**src/rtl/vdiv_pkg.sv**
```systemverilog
// Shared types and constants for the sequential restoring divider.
// Holds the FSM state encoding, the default operand width and a
// constant-evaluable ceil(log2) used to size the iteration counter.
package vdiv_pkg;

    typedef enum logic [1:0] {
        IDLE = 2'd0,
        CALC = 2'd1,
        DONE = 2'd2
    } vdiv_state_e;

    localparam int VDIV_WIDTH = 8;

    // ceil(log2(value)); the callers size the counter with clog2(WIDTH+1).
    function automatic int clog2(input int value);
        int r;
        r = 0;
        for (int i = 0; i < 31; i++) begin
            if ((1 << i) < value) begin
                r = i + 1;
            end
        end
        return r;
    endfunction

endpackage

```
**src/rtl/vdiv_step.sv**
```systemverilog
// One restoring-division stage: shift in a dividend bit, compare, subtract.
// Latency: purely combinational, no state.
// Backpressure: none; the enclosing divider decides when the result is taken.
//
// Ports:
//   rem_in   - partial remainder before this step (always < divisor)
//   bit_in   - next dividend bit, MSB first
//   divisor  - divisor magnitude
//   rem_out  - partial remainder after this step
//   q_bit    - quotient bit produced by this step
module vdiv_step
    import vdiv_pkg::*;
#(
    parameter int WIDTH = VDIV_WIDTH
) (
    input  logic [WIDTH-1:0] rem_in,
    input  logic             bit_in,
    input  logic [WIDTH-1:0] divisor,
    output logic [WIDTH-1:0] rem_out,
    output logic             q_bit
);

    // WIDTH+1 bits: the shifted remainder can reach 2*divisor-1.
    logic [WIDTH:0] trial;
    logic [WIDTH:0] diff;

    assign trial = {rem_in, bit_in};
    assign diff  = trial - {1'b0, divisor};
    assign q_bit = (trial >= {1'b0, divisor});

    // When the subtraction is skipped, trial < divisor, so it fits in WIDTH bits.
    assign rem_out = q_bit ? diff[WIDTH-1:0] : trial[WIDTH-1:0];

endmodule

```
**src/rtl/seq_restoring_divider.sv**
```systemverilog
// Iterative restoring divider, one quotient bit per clock (optional signed mode: VDIV_SIGNED_EN).
// Latency: WIDTH edges after the accepting edge; divide-by-zero is ready right after the accepting edge.
// Backpressure: result held in DONE until out_ready; start_ready only in IDLE.
//
// Ports:
//   clk, rst_n                     - clock, async active-low reset
//   start_valid/start_ready        - request channel, dividend/divisor sampled on handshake
//   out_valid/out_ready            - result channel
//   quotient, remainder            - result, held stable from DONE through IDLE
//   div_by_zero                    - result came from a zero divisor
module seq_restoring_divider
    import vdiv_pkg::*;
#(
    parameter int WIDTH = VDIV_WIDTH
) (
    input  logic             clk,
    input  logic             rst_n,
    input  logic             start_valid,
    output logic             start_ready,
    input  logic [WIDTH-1:0] dividend,
    input  logic [WIDTH-1:0] divisor,
    output logic             out_valid,
    input  logic             out_ready,
    output logic [WIDTH-1:0] quotient,
    output logic [WIDTH-1:0] remainder,
    output logic             div_by_zero
);

    localparam int CNT_W = clog2(WIDTH + 1);

    vdiv_state_e      state_q, state_d;
    logic [CNT_W-1:0] cnt_q;
    // work_q starts as the dividend; each step shifts its MSB out into the
    // stage and shifts the new quotient bit in at the LSB.
    logic [WIDTH-1:0] work_q;
    logic [WIDTH-1:0] rem_q;
    logic [WIDTH-1:0] dsr_q;

    logic [WIDTH-1:0] rem_nxt;
    logic             q_bit;
    logic             accept;
    logic             last_step;
    logic             dsr_zero;
    logic [WIDTH-1:0] load_dvd;
    logic [WIDTH-1:0] load_dsr;
    logic [WIDTH-1:0] raw_q;
    logic [WIDTH-1:0] raw_r;
    logic [WIDTH-1:0] fin_q;
    logic [WIDTH-1:0] fin_r;

    assign start_ready = (state_q == IDLE);
    assign out_valid   = (state_q == DONE);
    assign accept      = start_valid && start_ready;
    assign last_step   = (state_q == CALC) && (cnt_q == CNT_W'(WIDTH - 1));
    assign dsr_zero    = (divisor == '0);

    vdiv_step #(
        .WIDTH (WIDTH)
    ) u_step (
        .rem_in  (rem_q),
        .bit_in  (work_q[WIDTH-1]),
        .divisor (dsr_q),
        .rem_out (rem_nxt),
        .q_bit   (q_bit)
    );

    assign raw_q = {work_q[WIDTH-2:0], q_bit};
    assign raw_r = rem_nxt;

`ifdef VDIV_SIGNED_EN
    // The core divides magnitudes; signs are re-applied on the final step.
    logic q_neg_q;
    logic r_neg_q;

    assign load_dvd = dividend[WIDTH-1] ? -dividend : dividend;
    assign load_dsr = divisor[WIDTH-1]  ? -divisor  : divisor;
    // Most-negative / -1 gives magnitude 2^(WIDTH-1) with a positive sign,
    // which wraps back to most-negative: the defined overflow result.
    assign fin_q    = q_neg_q ? -raw_q : raw_q;
    assign fin_r    = r_neg_q ? -raw_r : raw_r;

    always_ff @(posedge clk or negedge rst_n) begin
        if (!rst_n) begin
            q_neg_q <= 1'b0;
            r_neg_q <= 1'b0;
        end else if (accept) begin
            q_neg_q <= dividend[WIDTH-1] ^ divisor[WIDTH-1];
            r_neg_q <= dividend[WIDTH-1];
        end
    end
`else
    assign load_dvd = dividend;
    assign load_dsr = divisor;
    assign fin_q    = raw_q;
    assign fin_r    = raw_r;
`endif

    always_ff @(posedge clk or negedge rst_n) begin
        if (!rst_n) begin
            state_q <= IDLE;
        end else begin
            state_q <= state_d;
        end
    end

    always_comb begin
        state_d = state_q;
        case (state_q)
            IDLE: begin
                if (accept) begin
                    state_d = dsr_zero ? DONE : CALC;
                end
            end
            CALC: begin
                if (last_step) begin
                    state_d = DONE;
                end
            end
            DONE: begin
                // A request presented alongside out_ready waits for IDLE.
                if (out_ready) begin
                    state_d = IDLE;
                end
            end
            default: state_d = IDLE;
        endcase
    end

    always_ff @(posedge clk or negedge rst_n) begin
        if (!rst_n) begin
            cnt_q       <= '0;
            work_q      <= '0;
            rem_q       <= '0;
            dsr_q       <= '0;
            quotient    <= '0;
            remainder   <= '0;
            div_by_zero <= 1'b0;
        end else if (accept) begin
            cnt_q  <= '0;
            work_q <= load_dvd;
            rem_q  <= '0;
            dsr_q  <= load_dsr;
            if (dsr_zero) begin
                quotient    <= '1;
                remainder   <= dividend;
                div_by_zero <= 1'b1;
            end else begin
                div_by_zero <= 1'b0;
            end
        end else if (state_q == CALC) begin
            cnt_q  <= cnt_q + CNT_W'(1);
            work_q <= raw_q;
            rem_q  <= rem_nxt;
            // Outputs only change once the full result is known.
            if (last_step) begin
                quotient  <= fin_q;
                remainder <= fin_r;
            end
        end
    end

endmodule

```
**config.mk**
```make
export PLATFORM = ihp-sg13g2
export DESIGN_NAME = seq_restoring_divider
export DESIGN_NICKNAME = d
export VERILOG_FILES = /design/src/rtl/vdiv_pkg.sv /design/src/rtl/vdiv_step.sv /design/src/rtl/seq_restoring_divider.sv
export SDC_FILE = /design/constraint.sdc
export NUM_CORES = 1
export LEC_CHECK = 0
export BUFFER_PORTS_ARGS = -buffer_cell sg13g2_buf_2
export CORE_ASPECT_RATIO = 0.6
export CORE_MARGIN = 20
export CORE_UTILIZATION = 30
export CTS_CLUSTER_SIZE = 7
export DETAILED_ROUTE_END_ITERATION = 10
export PLACE_DENSITY = 0.46
export SYNTH_ARGS = -nofsm -noshare
export SYNTH_HDL_FRONTEND = slang
export SYNTH_SLANG_ARGS = --single-unit
export TNS_END_PERCENT = 10
```
**constraint.sdc**
```tcl
create_clock -name clk -period 3.46 [get_ports clk]
set_clock_uncertainty 0.15 [all_clocks]
set_input_delay 1.038 -clock clk [delete_from_list [all_inputs] [get_ports clk]]
set_output_delay 1.038 -clock clk [all_outputs]
set_load 0.05 [all_outputs]
```
==> run metrics, run 1 <==
crit path DAT 2.38 ns; worst path buffer plus inverter count 2; pins over their fanout limit 0; pin count of the biggest net entering global routing 9; CP max stage cell nand3b_1; first-pass GRT wire length 16.3 mm; post-synthesis cell count 308; CP Data Required Time 3.36 ns; Starting Density 0.322; largest area contributor in the netlist dfrbpq_1; syn avg cell area 15.3 sq um; Final Critical Period 2.48 ns; delay-heaviest family, CP simple AND/OR/NAND/NOR gates; wire per inst 28.4 um; Synth top cells by count dfrbpq_1, nand2_1, inv_1, o21ai_1, a21oi_1; die width 202 um; vias in the first global route 2548; Mapped Nets 328; final layout net count 385; core footprint 0.0146 sq mm; Primary FF master, synth dfrbpq_1; startpoint types primary input; global placer's final weighted congestion 0.507; chip height 137 um; Slowest Stage Delay on Critical Path 0.32 ns; Final Max Tran Viols 0; n_taps 0; PwrDens 475 mW/mm^2; CTS tree done; fraction of layout cells with a size suffix above 1 0.146; filler instances 979; count leader, synth dfrbpq_1; Max IR drop VDD 7030 uV; antenna-violating nets left 0; postcts setup bufs 0; Max-slew headroom 0.842; critical path depth 9; Slew @ Worst Pin 0.395 ns; Ys Warns 1; Critical Path Fanout Max 8; port buffer count 38; CTS Root Buffer Type buf_8; area share of the largest cell type after synthesis 0.489; cell count after placement 354; final worst path period share 0.717; critical path endpoint category flip-flop; P_leak 600 nW; post-CTS sizing 0; hpwl dp 8.41 mm; Hold WC Path Type flip-flop to flip-flop; Netlist cell types 30; Clk pin slew, worst setup/hold paths 0.03 ns; vias after detailed routing 2309; Worst Setup Path Type primary input to flip-flop; # diodes 0; hold depth 2; CTS H-tree lvls 3; # IOs 39; final hold slack 0.145 ns; Placement Rows 24; flops & latches, synth 47; total grt overflow 0; Max-Cap Viols 0; worst reg-to-reg path cell count 8; RSZ-0062 raised after global routing false; CTS Sinks 47; Total Wirelength 10.3 mm; DRT iter0 DRCs 64; Pwr Total 0.00253 W; drt drc 0; initial antenna violation count 0; CTS Hold Bufs 0; Max clock buf depth 2; Pre-Repair DR Iteration Count 4; crit path cell chain buf_2 > nor4_1 > and2_1 > a21o_1 > nand3b_1 > buf_1 > nor3_1 > a21oi_1 > o21ai_1; status finished, final reports clean; final std cells w/o fill 364; final hold vios 0; global-route usage over all layers 0.0513; setup TNS 0 ns; die area 0.0276 sq mm; Avg Vias per Cell 6.34; total CTS buffers 9; final setup fails 0; Max Fclk 0.403 GHz; Mapped Area 0.00471 sq mm; largest cells by area after synthesis dfrbpq_1, o21ai_1, nand2_1; area growth from synthesis to layout 13.1%; Clk Latency, worst-skew pair 0.18 ns; post-synthesis sequential area ratio 0.489
-- flip-flops by register name, summed over array words and instances, names as in the netlist --
signal and count:
work_q 8, div_by_zero 1, cnt_q 4, rem_q 8, state_q 2, remainder 8
dsr_q 8, quotient 8
-- worst register-to-register path, delay by kind of cell, from the launching register on --
kind	cells	stage delay (ns)
flops	1	0.22
compound gates	5	0.92
simple gates	3	0.47
-- worst paths after layout --
path | start | end | slack (ns)
setup / recovery | divisor[6] | remainder[1]$_DFFE_PN0P_ | 0.98
hold / removal | work_q[4]$_DFFE_PN0P_ | work_q[4]$_DFFE_PN0P_ | 0.14
setup reg to reg | dsr_q[0]$_DFFE_PN0P_ | rem_q[7]$_DFFE_PN0P_ | 1.57
hold reg to reg | work_q[4]$_DFFE_PN0P_ | work_q[4]$_DFFE_PN0P_ | 0.14
max in group asynchronous | rst_n | work_q[5]$_DFFE_PN0P_ | 1.67
min in group asynchronous | rst_n | rem_q[1]$_DFFE_PN0P_ | 0.92
-- placed cells by master, fill, tap and decap left out --
cell type,n
and4_1,2
buf_2,38
a21oi_1,21
buf_8,9
mux2_1,5
nor4_1,2
xnor2_1,9
a221oi_1,7
or3_1,2
or2_1,2
nand4_1,2
or2_2,1
a22oi_1,18
a21o_1,6
nand3_1,9
buf_1,19
dfrbpq_1,47
nor2b_2,1
nor2b_1,7
inv_1,34
nor2_1,20
nand2_2,1
nand2b_1,11
mux2_2,2
and2_1,5
or4_2,1
nand2_1,34
nor3_1,11
o21ai_1,33
xor2_1,3
nand3b_1,2
-- area by class of cell --
class                      count  area (sq um)  area share
timing repair buffer          57           483      0.0906
clock inverter                 1          5.44     0.00102
inverter                      33           180      0.0337
clock buffer                   9           212      0.0399
multi-input combinational    217          2140       0.402
sequential                    47          2300       0.432
-- through the flow --
step | worst slack [ns] | util | instance area [sq um]
after floorplan | 1.25 | - | 4710
after CTS | 0.965 | 0.364 | 5330
final | 0.978 | 0.364 | 5330
after global routing | 0.855 | 0.364 | 5330
after detailed placement | 0.774 | 0.349 | 5110
after global placement | 0.802 | 0.349 | 5110
-- routing by layer --
metal / global-route usage / wire [um]
Metal2: 0.0955 / 4300
Metal5: 0 / 7
Metal3: 0.107 / 5940
Metal4: 0.000476 / 79
-- where the power goes --
part           internal, W  switching, W
logic             0.000404      0.000652
clock network     0.000192      0.000136
registers          0.00101      0.000133
total              0.00161      0.000920
-- kinds of logic after synthesis --
kind of cell	after synthesis	synth area share
xor+xnor	12	0.0370
compound gates	85	0.183
mux	7	0.0278
buf+inv	44	0.0555
simple gates	113	0.207
flops	47	0.489
No activity file was read; power rests on OpenSTA's default activity.
==> inputs of run 2 (changes only) <==
==> constraint.sdc (replaced) <==
create_clock -name clk -period 2.5 [get_ports clk]
set_clock_uncertainty 0.15 [all_clocks]
set_input_delay 0.75 -clock clk [delete_from_list [all_inputs] [get_ports clk]]
set_output_delay 0.75 -clock clk [all_outputs]
set_load 0.05 [all_outputs]
==> run metrics, run 2 (synthesis results as in run 1) <==
most frequent cells in the layout dfrbpq_1, buf_2, nand2_1, inv_1, o21ai_1 (unchanged); chip height 137 um (unchanged); Total Wirelength 10.5 mm (was 10.3 mm); worst path buffer plus inverter count 3 (was 2); area growth from synthesis to layout 14.0% (was 13.1%); Max-Cap Viols 0 (unchanged); final hold vios 0 (unchanged); wire length on Metal2 4.51 mm (was 4.30 mm); vias after detailed routing 2333 (was 2309); CTS Root Buffer Type buf_8 (unchanged); Slew @ Worst Pin 0.397 ns (was 0.395 ns); final worst path period share 0.820; fraction of layout cells with a size suffix above 1 0.146 (about the same); cell mode on critical path buf_1; crit path cell chain buf_2 > nor4_1 > and2_1 > a21o_1 > nand3b_1 > buf_1 > buf_1 > nor3_1 > a21oi_1 > o21ai_1 (was buf_2 > nor4_1 > and2_1 > a21o_1 > nand3b_1 > buf_1 > nor3_1 > a21oi_1 > o21ai_1); setup TNS 0 ns (unchanged); Pre-Repair DR Iteration Count 4 (unchanged); Max Fclk 0.488 GHz; Final Critical Period 2.05 ns; filler instances 983 (was 979); CTS Hold Bufs 0 (unchanged); Slowest Stage Delay on Critical Path 0.21 ns (was 0.32 ns); vias in the first global route 2564 (was 2548); total grt overflow 0 (unchanged); Pwr Total 0.00352 W (was 0.00253 W); drt drc 0 (unchanged); global-route usage over all layers 0.0522 (was 0.0513); core footprint 0.0146 sq mm (unchanged); Clk pin slew, worst setup/hold paths 0.03 ns (about the same); CP max stage cell nor4_1 (was nand3b_1); RSZ-0062 raised after global routing false (unchanged); Avg Vias per Cell 6.32 (was 6.34); startpoint types primary input (unchanged); routed wl Metal3 5.98 mm (was 5.94 mm); Max clock buf depth 2 (unchanged); pin count of the biggest net entering global routing 9 (unchanged); CTS tree done (unchanged); postcts setup bufs 0 (unchanged); DR WL Metal4 17 um (was 79 um); die area 0.0276 sq mm (unchanged); post-CTS sizing 0 (unchanged); total CTS buffers 9 (unchanged); DRT iter0 DRCs 83 (was 64); Max-slew headroom 0.842 (about the same); CTS Sinks 47 (unchanged); Final Max Tran Viols 0 (unchanged); P_leak 596 nW (was 600 nW); CTS H-tree lvls 3 (unchanged); final layout net count 390 (was 385); Critical Path Fanout Max 8 (unchanged); first-pass GRT wire length 16.5 mm (was 16.3 mm); antenna-violating nets left 0 (unchanged); n_taps 0 (unchanged); hpwl dp 8.52 mm (was 8.41 mm); # IOs 39 (unchanged); Placement Rows 24 (unchanged); CP Data Required Time 2.40 ns (was 3.36 ns); global placer's final weighted congestion 0.508 (was 0.507); # diodes 0 (unchanged); initial antenna violation count 0 (unchanged); wire per inst 28.5 um (was 28.4 um); delay-heaviest family, CP simple AND/OR/NAND/NOR gates (unchanged); crit path DAT 1.95 ns (was 2.38 ns); final setup fails 0 (unchanged); Starting Density 0.322 (unchanged); port buffer count 38 (unchanged); Worst Setup Path Type primary input to flip-flop (unchanged); critical path endpoint category flip-flop (unchanged); most common cell after layout, fill and taps aside dfrbpq_1 (unchanged); Clk Latency, worst-skew pair 0.18 ns (about the same); pins over their fanout limit 0 (unchanged); Hold WC Path Type flip-flop to flip-flop (unchanged); Max IR drop VDD 11600 uV (was 7030 uV); highest metal layer with signal wires Metal4 (was Metal5); PwrDens 656 mW/mm^2 (was 475 mW/mm^2); status finished, final reports clean (unchanged); die width 202 um (unchanged)
## run 2: cell types whose count changed in the layout (fill, tap and decap cells not counted), sizes merged
cell / change
buf: +5
## run 2: through the flow
stage,worst slack [ns],instances,area [sq um],hold WS (ns),util
after global routing,0.336,369,5360,0.165,0.367
after CTS,0.440,369,5360,0.150,0.367
after detailed placement,0.253,359,5150,0.140,0.352
after global placement,0.293,359,5150,0.140,0.352
final,0.449,369,5360,0.146,0.367
after floorplan,0.581,308,4710,0.121,-
## run 2: path summary, 6_finish.rpt
check / startpoint / end / slack, ns / cells after the start
worst min-delay path: quotient[5]$_DFFE_PN0P_ / quotient[5]$_DFFE_PN0P_ / 0.15 / 2
worst max register to register: dsr_q[0]$_DFFE_PN0P_ / rem_q[7]$_DFFE_PN0P_ / 0.60 / 8
worst min register to register: quotient[5]$_DFFE_PN0P_ / quotient[5]$_DFFE_PN0P_ / 0.15 / 2
min in group asynchronous: rst_n / cnt_q[0]$_DFFE_PN0P_ / 0.67 / 1
worst max-delay path: divisor[6] / remainder[6]$_DFFE_PN0P_ / 0.45 / 10
max in group asynchronous: rst_n / rem_q[5]$_DFFE_PN0P_ / 1.10 / 3
## run 2: power by group
group / internal [W] / total [W] / switching [W]
sequential: 0.00140 / 0.00159 / 0.000188
combinational: 0.000563 / 0.00147 / 0.000906
clock: 0.000266 / 0.000459 / 0.000193
total: 0.00223 / 0.00352 / 0.00129
## run 2: final cells by class
class / count / area, sq um / share of cell area
inverters: 33 / 180 / 0.0335
repair buffers: 62 / 521 / 0.0971
flip-flops and latches: 47 / 2300 / 0.429
clock buffers: 9 / 212 / 0.0396
multi-input cells: 217 / 2140 / 0.400
clock inverters: 1 / 5.44 / 0.00101
## run 2: tightest hold or removal path: cells and delay by family, from the launching register on
family	cells	cell delay, ns
buf+inv	1	0.03
compound gates	1	0.05
flops	1	0.17
## run 2: per-layer routing
layer   vias to the layer above  global-route usage
Metal1                     1218                   -
Metal2                     1109               0.101
Metal3                        6               0.107
Metal4                        0                   0
Metal5                        -                   0
